`config.mk`:
```
export PLATFORM = ihp-sg13g2
export DESIGN_NAME = seq_shift_add_mul
export DESIGN_NICKNAME = d
export VERILOG_FILES = /design/src/rtl/seq_shift_add_mul_pkg.sv /design/src/rtl/mul_add_shift_step.sv /design/src/rtl/seq_shift_add_mul.sv
export SDC_FILE = /design/constraint.sdc
export NUM_CORES = 1
export LEC_CHECK = 0
export BUFFER_PORTS_ARGS = -buffer_cell sg13g2_buf_2
export CAP_MARGIN = 5
export CORE_ASPECT_RATIO = 1.2
export CORE_MARGIN = 22
export CORE_UTILIZATION = 55
export CTS_CLUSTER_DIAMETER = 50
export DETAILED_ROUTE_END_ITERATION = 16
export GPL_TIMING_DRIVEN = 0
export PLACE_DENSITY = 0.76
export SLEW_MARGIN = 0
export SYNTH_ARGS = -nofsm -noshare
export SYNTH_HDL_FRONTEND = slang
export SYNTH_SLANG_ARGS = --single-unit
```
`constraint.sdc`:
```
create_clock -name clk -period 6.1 [get_ports clk]
set_input_delay 0.61 -clock clk [delete_from_list [all_inputs] [get_ports clk]]
set_output_delay 0.61 -clock clk [all_outputs]
set_load 0.03 [all_outputs]
```
`src/rtl/seq_shift_add_mul_pkg.sv`:
```
// Shared constants for the shift-add multiplier.
// State encoding and default sizing.
package seq_shift_add_mul_pkg;

  localparam int MUL_WIDTH = 64;
  localparam int MUL_CNT_W = 7;

  typedef enum logic [1:0] {
    MUL_IDLE = 2'b00,
    MUL_BUSY = 2'b01,
    MUL_DONE = 2'b10
  } mul_state_e;

endpackage

```
`src/rtl/mul_add_shift_step.sv`:
```
// One radix-2 shift-add iteration.
// Adds mcand to the upper half when acc[0] is set, then shifts right.
module mul_add_shift_step #(
  parameter int WIDTH = 64
) (
  input  logic [2*WIDTH-1:0] acc_i,
  input  logic [WIDTH-1:0]   mcand_i,
  output logic [2*WIDTH-1:0] acc_o
);

  logic [WIDTH:0] sum;

  // Carry out of the add lands in the top bit after the shift.
  always_comb begin
    sum = {1'b0, acc_i[2*WIDTH-1:WIDTH]};
    if (acc_i[0]) begin
      sum = sum + {1'b0, mcand_i};
    end
    acc_o = {sum, acc_i[WIDTH-1:1]};
  end

endmodule

```
`src/rtl/seq_shift_add_mul.sv`:
```
// Iterative unsigned multiplier, one partial product per clock.
// Fixed WIDTH-cycle latency, level start, clear acts like reset.
module seq_shift_add_mul
  import seq_shift_add_mul_pkg::*;
#(
  parameter int WIDTH = MUL_WIDTH,
  parameter int CNT_W = MUL_CNT_W
) (
  input  logic               clk,
  input  logic               reset,
  input  logic [WIDTH-1:0]   multiplier,
  input  logic [WIDTH-1:0]   multiplicand,
  input  logic               op_start,
  input  logic               op_clear,
  output logic               op_done,
  output logic               busy,
  output logic [2*WIDTH-1:0] result
);

  localparam logic [CNT_W-1:0] LAST =
    CNT_W'(WIDTH - 1);

  mul_state_e         state_q, state_d;
  logic [2*WIDTH-1:0] acc_q, acc_d;
  logic [2*WIDTH-1:0] acc_step;
  logic [WIDTH-1:0]   mcand_q, mcand_d;
  logic [CNT_W-1:0]   cnt_q, cnt_d;
  logic [2*WIDTH-1:0] result_q, result_d;
  logic               done_q, done_d;
  logic               busy_q, busy_d;

  mul_add_shift_step #(
    .WIDTH(WIDTH)
  ) u_step (
    .acc_i  (acc_q),
    .mcand_i(mcand_q),
    .acc_o  (acc_step)
  );

  // Next-state: clear beats everything, then the FSM.
  always_comb begin
    state_d  = state_q;
    acc_d    = acc_q;
    mcand_d  = mcand_q;
    cnt_d    = cnt_q;
    result_d = result_q;
    if (op_clear) begin
      state_d  = MUL_IDLE;
      acc_d    = '0;
      mcand_d  = '0;
      cnt_d    = '0;
      result_d = '0;
    end else begin
      unique case (state_q)
        MUL_IDLE: begin
          if (op_start) begin
            acc_d   = {{WIDTH{1'b0}}, multiplier};
            mcand_d = multiplicand;
            cnt_d   = '0;
            state_d = MUL_BUSY;
          end
        end
        MUL_BUSY: begin
          acc_d = acc_step;
          cnt_d = cnt_q + 1'b1;
          if (cnt_q == LAST) begin
            result_d = acc_step;
            state_d  = MUL_DONE;
          end
        end
        MUL_DONE: begin
          state_d = MUL_DONE;
        end
        default: begin
          state_d = MUL_IDLE;
        end
      endcase
    end
    done_d = (state_d == MUL_DONE);
    busy_d = (state_d == MUL_BUSY);
  end

  // State and datapath registers, synchronous reset.
  always_ff @(posedge clk) begin
    if (reset) begin
      state_q  <= MUL_IDLE;
      acc_q    <= '0;
      mcand_q  <= '0;
      cnt_q    <= '0;
      result_q <= '0;
      done_q   <= 1'b0;
      busy_q   <= 1'b0;
    end else begin
      state_q  <= state_d;
      acc_q    <= acc_d;
      mcand_q  <= mcand_d;
      cnt_q    <= cnt_d;
      result_q <= result_d;
      done_q   <= done_d;
      busy_q   <= busy_d;
    end
  end

  assign op_done = done_q;
  assign busy    = busy_q;
  assign result  = result_q;

endmodule

```
# Word level (Yosys, flattened, before mapping)
# Cells that the tools add are included.
dict set report totals {
  reg_bits 331
  in_bits 132
  output_inout_bits 130
  word_cells 30
}
dict set report op_classes {
  addsub 2
  n_eq_ne 6
  muxes 9
  n_reduce_logical 6
}
# op count
set ops {}
lappend ops {{128-bit case mux with 2 select lines} 1}
lappend ops {{128-bit 2-to-1 mux} 1}
lappend ops {{64-bit by 64-bit adder with 65-bit output} 1}
lappend ops {{65-bit 2-to-1 mux} 1}
lappend ops {{7-bit case mux with 2 select lines} 1}
lappend ops {{7-bit by 1-bit adder with 7-bit output (second input constant)} 1}
lappend ops {{7-bit by 6-bit equality test with 1-bit output (second input constant)} 1}
lappend ops {{7-bit 2-to-1 mux} 1}
lappend ops {{2-bit 2-to-1 mux} 3}
lappend ops {{2-bit case mux with 3 select lines} 1}
lappend ops {{2-bit AND reduction} 3}
lappend ops {{2-bit by 1-bit equality test with 1-bit output (second input constant)} 2}
lappend ops {{2-bit equality test (second input constant)} 2}
lappend ops {{2-bit logical NOT} 1}
lappend ops {{2-bit != test (second input constant)} 1}
lappend ops {{2-bit nonzero test} 1}
lappend ops {{2-bit OR reduction} 1}

# Depth between registers and ports, before layout
# Gate-level depths: netlist (run 1).
dict set report logic_depth {
  depth_word 5
  mapped_depth 18
}

# Hierarchy
# A second synthesis (run 1) with hierarchy kept.
dict set report unflattened {
  hier_cells 2422
  hier_area_um2 37313.7
}
# mod n_inst cells_per_inst area_each_um2 seq_area_each_um2
set by_module_without_submodules {}
lappend by_module_without_submodules {seq_shift_add_mul 1 1464 27708.8 16117.3}
lappend by_module_without_submodules {mul_add_shift_step 1 958 9604.9 0.0}

# Worst setup path after synthesis (run 1)
# Ideal clock, no wire load.
dict set report synth_timing {
  path_kind {register to register}
  from {register mcand_q[44]}
  to {register acc_q[125]}
  setup_time_ns 0.128
  t_arrival_ns 1.932
  required_ns 5.972
  slack_ns 4.040
  path_stages_with_launch 17
  path_buffers 3
  synth_period_minus_slack_ns 2.060
  cell_sequence {dfrbpq_1 > buf_16 > xnor2_1 > nor4_2 > and3_1 > buf_8 > nand4_1 > nor2b_2 > o21ai_1 > buf_4 > a221oi_1 > nor2_2 > o21ai_1 > and3_1 > o21ai_1 > xor2_1 > o21ai_1}
}
dict set report synth_via {
  elab_chain_len 3
}
# item line_no
set synth_lines {}
lappend synth_lines {{from (decl)} seq_shift_add_mul.sv:26} ;# logic [WIDTH-1:0] mcand_q, mcand_d;
lappend synth_lines {{from (signal assigned)} seq_shift_add_mul.sv:96} ;# mcand_q <= mcand_d;
lappend synth_lines {{64-bit by 64-bit adder with 65-bit output} mul_add_shift_step.sv:17} ;# sum = sum + {1'b0, mcand_i};
lappend synth_lines {{65-bit 2-to-1 mux} mul_add_shift_step.sv:16} ;# if (acc_i[0]) begin
lappend synth_lines {{128-bit case mux with 2 select lines} seq_shift_add_mul.sv:54} ;# unique case (state_q)
lappend synth_lines {{to (signal assigned)} seq_shift_add_mul.sv:87} ;# acc_q <= '0;
lappend synth_lines {{to (signal assigned)} seq_shift_add_mul.sv:95} ;# acc_q <= acc_d;
lappend synth_lines {{to (decl)} seq_shift_add_mul.sv:24} ;# logic [2*WIDTH-1:0] acc_q, acc_d;
# No other way between the ends.
# A chain may end at the register's enable or synchronous reset.

# Worst setup path in the final report (run 1)
dict set report layout_timing {
  from {register acc_q[100]}
  to {register acc_q[126]}
}
dict set report layout_via {
  elab_chain_len 3
}
# item line_no
set layout_lines {}
lappend layout_lines {{64-bit by 64-bit adder with 65-bit output} mul_add_shift_step.sv:17}
lappend layout_lines {{65-bit 2-to-1 mux} mul_add_shift_step.sv:16}
lappend layout_lines {{128-bit case mux with 2 select lines} seq_shift_add_mul.sv:54}
# No other way between the ends.

==> impl_metrics.csv, run 1 <==
group,metric,value,unit
route,first_pass_iters,5,
cells_and_area,nets,3363,
global_routing,grt_max_degree,11,
timing,hold_ws,0.2958,ns
placement,placed_area,0.04122,mm²
timing,slew_headroom,0.8060,
route,routedWlPerCell,27.62,µm
clocking,cts_resized,0,
synthesis,yosysSeqAreaShare,0.4531,
power_and_ir_drop,cellLeakagePower,1480,nW
clocking,cts_max_level,3,
setup_path,worstPathMaxFanout,8,
placement,post-place-ws,3.338,ns
synthesis,synth_seq_cells,329,
cells_and_area,finalInstanceArea,0.04378,mm²
clocking,cts_sinks,329,
timing,tightest_slew,0.4865,ns
setup_path,cp-end-kind,"flop",
timing,setup_slack,3.421,ns
global_routing,grt_pass1_wl,134.4,mm
setup_path,crit_slowest_cell,"a221oi_1",
route,antenna_left,0,
setup_path,r2r_slack,3.42,ns
placement,routabilityCongestion,0.5733,
synthesis,netlist_top_cells_area,"dfrbpq_1 45%, nand2_1 9.0%, nor2_1 6.4%",
floorplan,tap-cell-count,0,
route,drc,0,
floorplan,rows,73,
setup_path,worst_path_most_repeated_cell,"o21ai_1",
placement,io_buffers,261,
timing,grt_setup_unrepaired,"no",
setup_path,cpPeakStageDelay,0.41,ns
setup_path,ff2ff_path_depth,16,
cells_and_area,fin_cells,3253,
timing,period_needed,2.679,ns
clocking,clk_latency,0.34,ns
global_routing,overflow,0,
setup_path,path_cells,"buf_4 -> buf_1 -> nor2_2 -> o21ai_1 -> and3_1 -> a221oi_1 -> o21ai_1 -> buf_1 -> nor3_1 -> a221oi_1 -> a21oi_2 -> o21ai_1 -> xor2_1 -> nand2_1 -> xor2_1 -> o21ai_1",
setup_path,critPathLaunchType,"flop",
setup_path,crit_required,6.30,ns
power_and_ir_drop,ir_drop,9.276,mV
timing,drv_fanout,0,
clocking,path_clk_slew,0.03,ns
placement,dpl.hpwl,73.49,mm
cells_and_area,diodes,0,
route,drtIter0Drc,1165,
cells_and_area,regArea,0.01612,mm²
global_routing,grt.total_usage,0.1307,
floorplan,start_util,0.5561,
synthesis,synth_cells,2461,
timing,fmax,373.3,MHz
setup_path,critPathArrivalTime,2.88,ns
timing,slew_violations,0,
synthesis,synth_most_common_cell,"nand2_1",
synthesis,synth_flop_cell,"dfrbpq_1",
min_path,hold_path.class,"flop to flop",
power_and_ir_drop,p_clk_frac,0.375,
floorplan,die_area,0.08909,mm²
clocking,cts_tree,"built",
route,wl,89.86,mm
floorplan,core,0.06397,mm²
flow_run,cap_violations,0,
synthesis,yosysTopAreaCell,"dfrbpq_1",
power_and_ir_drop,p_comb_frac,0.052,
floorplan,die_y,322.6,µm
clocking,cts_max_path_buffers,3,
placement,dp_cells,3173,
outcome,status,"complete, no violations",
timing,fin_crit_sh,0.4392,
cells_and_area,multi_input_area,0.01645,mm²
clocking,cts_made_buffers,55,
setup_path,path_class,"flop to flop",
synthesis,netlist.area_leader.share,0.4531,
synthesis,synthTopCellsByCount,"442 x nand2_1, 329 x dfrbpq_1, 315 x nor2_1",
clocking,cts_setup_buffers,0,
floorplan,die_width,276.2,µm
cells_and_area,utilization,0.6843,
global_routing,first_global_vias,18590,
min_path,hold_depth,2,
route,vias_per_cell,5.841,
clocking,ctsRootBufferMaster,"buf_8",
synthesis,ys_types,39,
power_and_ir_drop,powerDensity,118.8,mW/mm²
power_and_ir_drop,p_sw,0.8724,mW
power_and_ir_drop,power,5.201,mW
synthesis,ys_warn_count,1,
cells_and_area,drive_gt1_frac,0.1411,
power_and_ir_drop,p_int,4.327,mW
cells_and_area,area_growth,23.06,%
timing,final-hold-violation-count,0,
global_routing,antenna_found_initial,0,
timing,setup_violations,0,
synthesis,avgSynthCellArea,14.46,µm²
power_and_ir_drop,swShare,0.1677,
clocking,holdBufCountCts,0,
floorplan,num_io_pins,262,
cells_and_area,fillers,3303,
timing,tns,0,ns
synthesis,syn-cell-area,0.03557,mm²
power_and_ir_drop,seq_power_share,0.573,
route,num_vias,19000,
timing,fin_skew,0.01756,ns
## sequential cells by signal, indices dropped and copies added (netlist names)
name,count
acc_q,128
cnt_q,7
mcand_q,64
result,128
state_q,2
## logic make-up after synthesis
kind of cell / Yosys count / share of synthesized area
AO/OA/AOI/OAI: 578 / 0.1574
XOR/XNOR: 158 / 0.06447
buffers and inverters: 338 / 0.08446
flip-flops: 329 / 0.4531
multiplexers: 1 / 0.0005101
other: 1 / 0.0002040
AND/OR/NAND/NOR: 1056 / 0.2398
## metal layers
metal / global-route usage / routed length (µm) / part of all wire
Metal4: 0.006831 / 5832 / 0.065
Metal5: 0 / 42 / 0.00047
Metal3: 0.2004 / 38570 / 0.43
Metal2: 0.3307 / 45420 / 0.51
## worst max-delay path: cells and delay by family (launching register included)
family | cells | cell delay, ns
AOI/OAI and AO/OA | 7 | 1.25
xor gates and xnor gates | 2 | 0.30
buffers and inverters | 3 | 0.39
DFF | 1 | 0.17
and+or+nand+nor | 4 | 0.44
## cell usage in the layout (no fill, tap or decap), types with 26 or more instances in the layout
| cell | netlist | final |
|---|---|---|
| dfrbpq_1 | 329 | 329 |
| buf_4 | 32 | 32 |
| xnor2_1 | 95 | 95 |
| nor2_1 | 315 | 315 |
| buf_1 | 184 | 308 |
| xor2_1 | 63 | 63 |
| o21ai_1 | 226 | 226 |
| nand2_1 | 442 | 442 |
| a21oi_1 | 243 | 243 |
| tiehi | 1 | 329 |
| and2_1 | 40 | 40 |
| buf_16 | 2 | 50 |
| a22oi_1 | 54 | 54 |
| nor3_1 | 94 | 94 |
| a221oi_1 | 26 | 26 |
| inv_1 | 49 | 61 |
| nand3_1 | 33 | 33 |
| buf_2 | 57 | 318 |
| or2_1 | 28 | 28 |
## area by class of cell
| type | count | area share |
|---|---|---|
| buffer | 289 | 0.06254 |
| clock buffer | 58 | 0.05512 |
| timing repair buffer | 385 | 0.07464 |
| clock inverter | 21 | 0.003233 |
| inverter | 49 | 0.006093 |
| sequential | 329 | 0.3682 |
| tie | 329 | 0.05454 |
| multi-input combinational | 1793 | 0.3757 |
## power groups by stage
stage                     sequential [mW]  clock, mW  combinational (mW)
after global routing                 2.98       2.04               0.298
final                                2.98       1.95               0.268
after detailed placement             3.01          0               0.260
after CTS                            2.98       1.96               0.262
after global placement               3.00          0               0.234
after floorplan                      3.00          0               0.154
## final timing paths
kind	from	endpoint
worst max-delay path	acc_q[100]	acc_q[126]
worst min-delay path	result[19]	result[19]
worst max register to register	acc_q[100]	acc_q[126]
worst min register to register	result[19]	result[19]
(Power assumes the default switching activity.)
==> run 2, diff against run 1 <==
- clock period: 6.1 -> 2.7 ns (I/O delays scaled with it)
==> run 2 against run 1 <==
Die area is the same. Critical path type unchanged. Non-clock buffer count rose by 8. First-iteration DRC count decreased by 3.2%. Worst setup slack got worse by 3.2 ns. Combinational power rose by 130%. Largest power group unchanged. Largest cell class unchanged. Routed wire length about the same. Critical path depth unchanged. Maximum frequency is 8.7% higher. Critical endpoint is now result[111].
==> impl_metrics.csv, run 2 (synthesized netlist as in run 1, its figures left out) <==
group,metric,value,unit
outcome,status,"complete, no violations",
clocking,cts_max_level,3,
setup_path,cp-end-kind,"flop",
floorplan,rows,73,
floorplan,core,0.06397,mm²
clocking,holdBufCountCts,0,
floorplan,start_util,0.5561,
route,num_vias,19000,
global_routing,overflow,0,
setup_path,worst_path_most_repeated_cell,"a21oi_1",
power_and_ir_drop,cellLeakagePower,1475,nW
timing,period_needed,2.464,ns
route,first_pass_iters,5,
route,drc,0,
global_routing,grtUsagemetal2,0.3307,
setup_path,crit_required,2.90,ns
setup_path,path_cells,"buf_8 -> a22oi_1 -> o21ai_1 -> buf_4 -> a21oi_2 -> a221oi_1 -> buf_2 -> nand3_1 -> a21oi_1 -> o21ai_1 -> a21oi_2 -> a21oi_1 -> xor2_1 -> nor2_1 -> xnor2_1 -> a21oi_1",
timing,hold_ws,0.1050,ns
global_routing,antenna_found_initial,0,
route,vias_per_cell,5.827,
setup_path,crit_family,"compound AO/OA/AOI/OAI gates",
setup_path,worstPathMaxFanout,5,
timing,fin_crit_sh,0.9127,
floorplan,die_width,276.2,µm
timing,tightest_slew,0.4598,ns
power_and_ir_drop,power,11.74,mW
timing,slew_violations,0,
min_path,hold_path.class,"input port to flop",
route,wl,89.80,mm
global_routing,grt_pass1_wl,134.4,mm
clocking,cts_made_buffers,55,
timing,fmax,405.8,MHz
cells_and_area,nets,3371,
setup_path,path_class,"flop to flop",
floorplan,tap-cell-count,0,
clocking,clk_latency,0.34,ns
global_routing,gr-usage-metal4,0.006831,
global_routing,use_metal3,0.2004,
global_routing,top_usage_layer,"Metal2",
placement,dpl.hpwl,73.49,mm
timing,setup_violations,0,
floorplan,num_io_pins,262,
cells_and_area,area_growth,23.33,%
clocking,cts_tree,"built",
clocking,path_clk_slew,0.03,ns
power_and_ir_drop,ir_drop,21.02,mV
timing,tns,0,ns
setup_path,critPathArrivalTime,2.66,ns
route,drtIter0Drc,1128,
setup_path,crit_slowest_cell,"nand3_1",
global_routing,grt_max_degree,11,
flow_run,cap_violations,0,
route,routedWlPerCell,27.54,µm
setup_path,critPathLaunchType,"flop",
timing,fin_skew,0.01653,ns
timing,setup_slack,0.2356,ns
floorplan,die_area,0.08909,mm²
route,antenna_left,0,
global_routing,grt.total_usage,0.1307,
timing,slew_headroom,0.8166,
global_routing,first_global_vias,18590,
cells_and_area,final_cell_mix,"442 x nand2_1, 329 x dfrbpq_1, 329 x tiehi",
cells_and_area,diodes,0,
cells_and_area,layout_commonest_cell,"nand2_1",
cells_and_area,drive_gt1_frac,0.1432,
clocking,cts_sinks,329,
clocking,ctsRootBufferMaster,"buf_8",
power_and_ir_drop,powerDensity,267.7,mW/mm²
timing,drv_fanout,0,
floorplan,die_y,322.6,µm
clocking,cts_max_path_buffers,3,
placement,io_buffers,261,
placement,post-place-ws,0.07839,ns
setup_path,crit_buf_inv,3,
placement,routabilityCongestion,0.5733,
timing,final-hold-violation-count,0,
timing,grt_setup_unrepaired,"no",
setup_path,cpPeakStageDelay,0.23,ns
-- run 2: changes by cell type in the layout (fill, tap and decap cells not counted), sizes merged --
cell	delta
buf	+8
-- run 2: report_power, final --
group,switching (mW),internal [mW]
clock network,1.53,2.87
logic,0.406,0.198
registers,0.0311,6.70
total,1.97,9.78
-- run 2: stage by stage --
step,utilization,cells,instance area (µm²)
floorplan,-,2789,37960
global placement,0.6303,3050,40320
detailed placement,0.6443,3173,41220
CTS,0.6842,3252,43770
global route,0.6858,3261,43880
finish,0.6858,3261,43880
-- run 2: repair_timing --
action | in CTS | in global routing
resized for setup | 0 | 4
setup buffers | 0 | 8
setup endpoints to repair | 0 | 51
-- run 2: cell type report --
cell class / instances / area, µm²
Clock inverter: 21 / 141.5
Buffer: 289 / 2740
Fill cell: 3299 / 20100
Timing Repair Buffer: 393 / 3357
Tie cell: 329 / 2388
Inverter: 49 / 266.7
Multi-Input combinational cell: 1793 / 16450
Sequential cell: 329 / 16120
Clock buffer: 58 / 2413
-- run 2: path summary, 6_finish.rpt --
kind	endpoint	slack [ns]	startpoint	cells after the start
worst max-delay path	result[111]	0.24	acc_q[64]	16
worst min-delay path	mcand_q[9]	0.10	multiplicand[9]	3
worst max register to register	result[111]	0.24	acc_q[64]	16
worst min register to register	result[19]	0.30	result[19]	2
-- run 2: routing by layer --
| layer | wire length [µm] | vias up |
|---|---|---|
| Metal3 | 38590 | 778 |
| Metal4 | 6047 | 2 |
| Metal2 | 45160 | 8589 |
| Metal5 | 3 | - |
| Metal1 | - | 9632 |
-- run 2: tightest hold or removal path, stage by stage --
cell and delay, ns:
buf_2 0.06, nand2_1 0.03, a21oi_1 0.05
==> run 3, diff against run 2 <==
- SETUP_SLACK_MARGIN: not set -> 0.3
==> run 3 against run 2 <==
Maximum frequency up 1.9%. Final cell count up 1.6%. Combinational power up 1%. Critical path depth up 1. Critical path type unchanged. Power about the same. Flip-flop and latch count unchanged. Via count up 1.4%. Highest routed layer unchanged. Critical endpoint is now acc_q[125]. Sequential share of layout area down 0.47 points.
==> impl_metrics.csv, run 3 (synthesized netlist as in run 1, its figures left out) <==
group,metric,value,unit
outcome,status,"complete, no violations",
floorplan,start_util,0.5561,
clocking,path_clk_slew,0.03,ns
clocking,cts_tree,"built",
route,wl,90.53,mm
global_routing,first_global_vias,18610,
route,first_pass_iters,5,
timing,hold_ws,0.1065,ns
cells_and_area,area_growth,25.01,%
timing,fin_skew,0.02125,ns
setup_path,path_cells,"buf_16 -> xnor2_1 -> nor4_2 -> and3_1 -> buf_8 -> nand4_1 -> buf_4 -> nor2b_2 -> o21ai_1 -> buf_4 -> a221oi_1 -> nor2_2 -> o21ai_1 -> and3_1 -> o21ai_1 -> xor2_1 -> o21ai_1",
placement,post-place-ws,0.07839,ns
cells_and_area,final_cell_mix,"439 x nand2_1, 339 x buf_1, 336 x buf_2",
route,drtIter0Drc,1230,
clocking,cts_sinks,329,
cells_and_area,diodes,0,
cells_and_area,fillers,3269,
route,vias_per_cell,5.818,
clocking,cts_max_level,3,
setup_path,crit_buf_inv,4,
timing,setup_violations,0,
route,routedWlPerCell,27.33,µm
global_routing,grt_pass1_wl,134.4,mm
cells_and_area,drive_gt1_frac,0.1546,
placement,routabilityCongestion,0.5733,
power_and_ir_drop,cellLeakagePower,1446,nW
global_routing,antenna_found_initial,0,
timing,slew_headroom,0.8446,
floorplan,die_y,322.6,µm
timing,fin_crit_sh,0.8955,
min_path,hold_path.class,"input port to flop",
timing,tightest_slew,0.3897,ns
timing,grt_setup_unrepaired,"yes",
timing,fmax,413.6,MHz
floorplan,die_area,0.08909,mm²
floorplan,die_width,276.2,µm
setup_path,worstPathMaxFanout,7,
clocking,ctsRootBufferMaster,"buf_8",
setup_path,path_class,"flop to flop",
placement,dp_cells,3173,
setup_path,critPathLaunchType,"flop",
floorplan,num_io_pins,262,
clocking,clk_latency,0.34,ns
placement,io_buffers,261,
timing,final-hold-violation-count,0,
clocking,cts_max_path_buffers,3,
flow_run,cap_violations,0,
route,drc,0,
floorplan,tap-cell-count,0,
setup_path,crit_required,2.89,ns
setup_path,critPathArrivalTime,2.61,ns
cells_and_area,layout_commonest_cell,"nand2_1",
setup_path,crit_family,"simple AND/OR/NAND/NOR gates",
power_and_ir_drop,powerDensity,264.3,mW/mm²
timing,tns,0,ns
clocking,cts_made_buffers,55,
floorplan,core,0.06397,mm²
cells_and_area,nets,3422,
global_routing,grt.total_usage,0.1308,
timing,period_needed,2.418,ns
cells_and_area,fin_cells,3312,
global_routing,grt_max_degree,11,
placement,dpl.hpwl,73.49,mm
floorplan,rows,73,
power_and_ir_drop,ir_drop,22.12,mV
setup_path,worst_path_most_repeated_cell,"o21ai_1",
global_routing,overflow,0,
timing,slew_violations,0,
timing,drv_fanout,0,
timing,setup_slack,0.2821,ns
route,antenna_left,0,
setup_path,cp-end-kind,"flop",
setup_path,crit_slowest_cell,"nor4_2",
setup_path,cpPeakStageDelay,0.24,ns
route,num_vias,19270,
run 3: area by class of cell:
cell class,instances,area [µm²],share of cell area
sequential,329,16130,0.3627
timing repair buffer,444,3778,0.08494
clock inverter,21,141.5,0.003182
multi-input combinational,1793,16550,0.3721
buffer,289,2807,0.06312
inverter,49,266.7,0.005998
clock buffer,58,2413,0.05426
tie,329,2388,0.05369
run 3: routing by layer:
layer,vias to the layer above,track usage,routed length [µm]
Metal5,-,0,46
Metal4,11,0.007416,6233
Metal3,829,0.2003,38620
Metal2,8694,0.3308,45620
Metal1,9734,-,-
run 3: power breakdown:
part / total, mW / internal, mW / switching [mW]
combinational: 0.611 / 0.202 / 0.408
sequential: 6.74 / 6.70 / 0.0313
clock: 4.41 / 2.87 / 1.53
total: 11.8 / 9.78 / 1.97
run 3: final timing paths:
path / startpoint / slack (ns) / depth (start not counted) / end
worst min register to register: result[19] / 0.30 / 2 / result[19]
worst max register to register: mcand_q[44] / 0.28 / 17 / acc_q[125]
worst max-delay path: mcand_q[44] / 0.28 / 17 / acc_q[125]
worst min-delay path: multiplicand[9] / 0.11 / 3 / mcand_q[9]
run 3: repair_timing:
item / 4_1_cts / 5_1_grt
pin swaps: 7 / 63
hold buffers: 0 / 0
gates resized for setup: 9 / 47
endpoints found under the setup margin: 98 / 107
setup buffers: 8 / 51
run 3: worst register-to-register path, stage by stage, from the launching register on:
cell and delay (ns):
dfrbpq_2 0.19, buf_16 0.08, xnor2_1 0.12, nor4_2 0.24, and3_1 0.19, buf_8 0.08
nand4_1 0.13, buf_4 0.13, nor2b_2 0.05, o21ai_1 0.07, buf_4 0.10, a221oi_1 0.19
nor2_2 0.09, o21ai_1 0.13, and3_1 0.15, o21ai_1 0.08, xor2_1 0.14, o21ai_1 0.11
run 3: per-stage QoR:
step / utilization / power [mW] / instance area (µm²)
after floorplan: - / 7.126 / 37960
after global placement: 0.6303 / 7.313 / 40320
after detailed placement: 0.6443 / 7.377 / 41220
after CTS: 0.6860 / 11.75 / 43880
after global routing: 0.6951 / 12.03 / 44470
final: 0.6951 / 11.75 / 44470
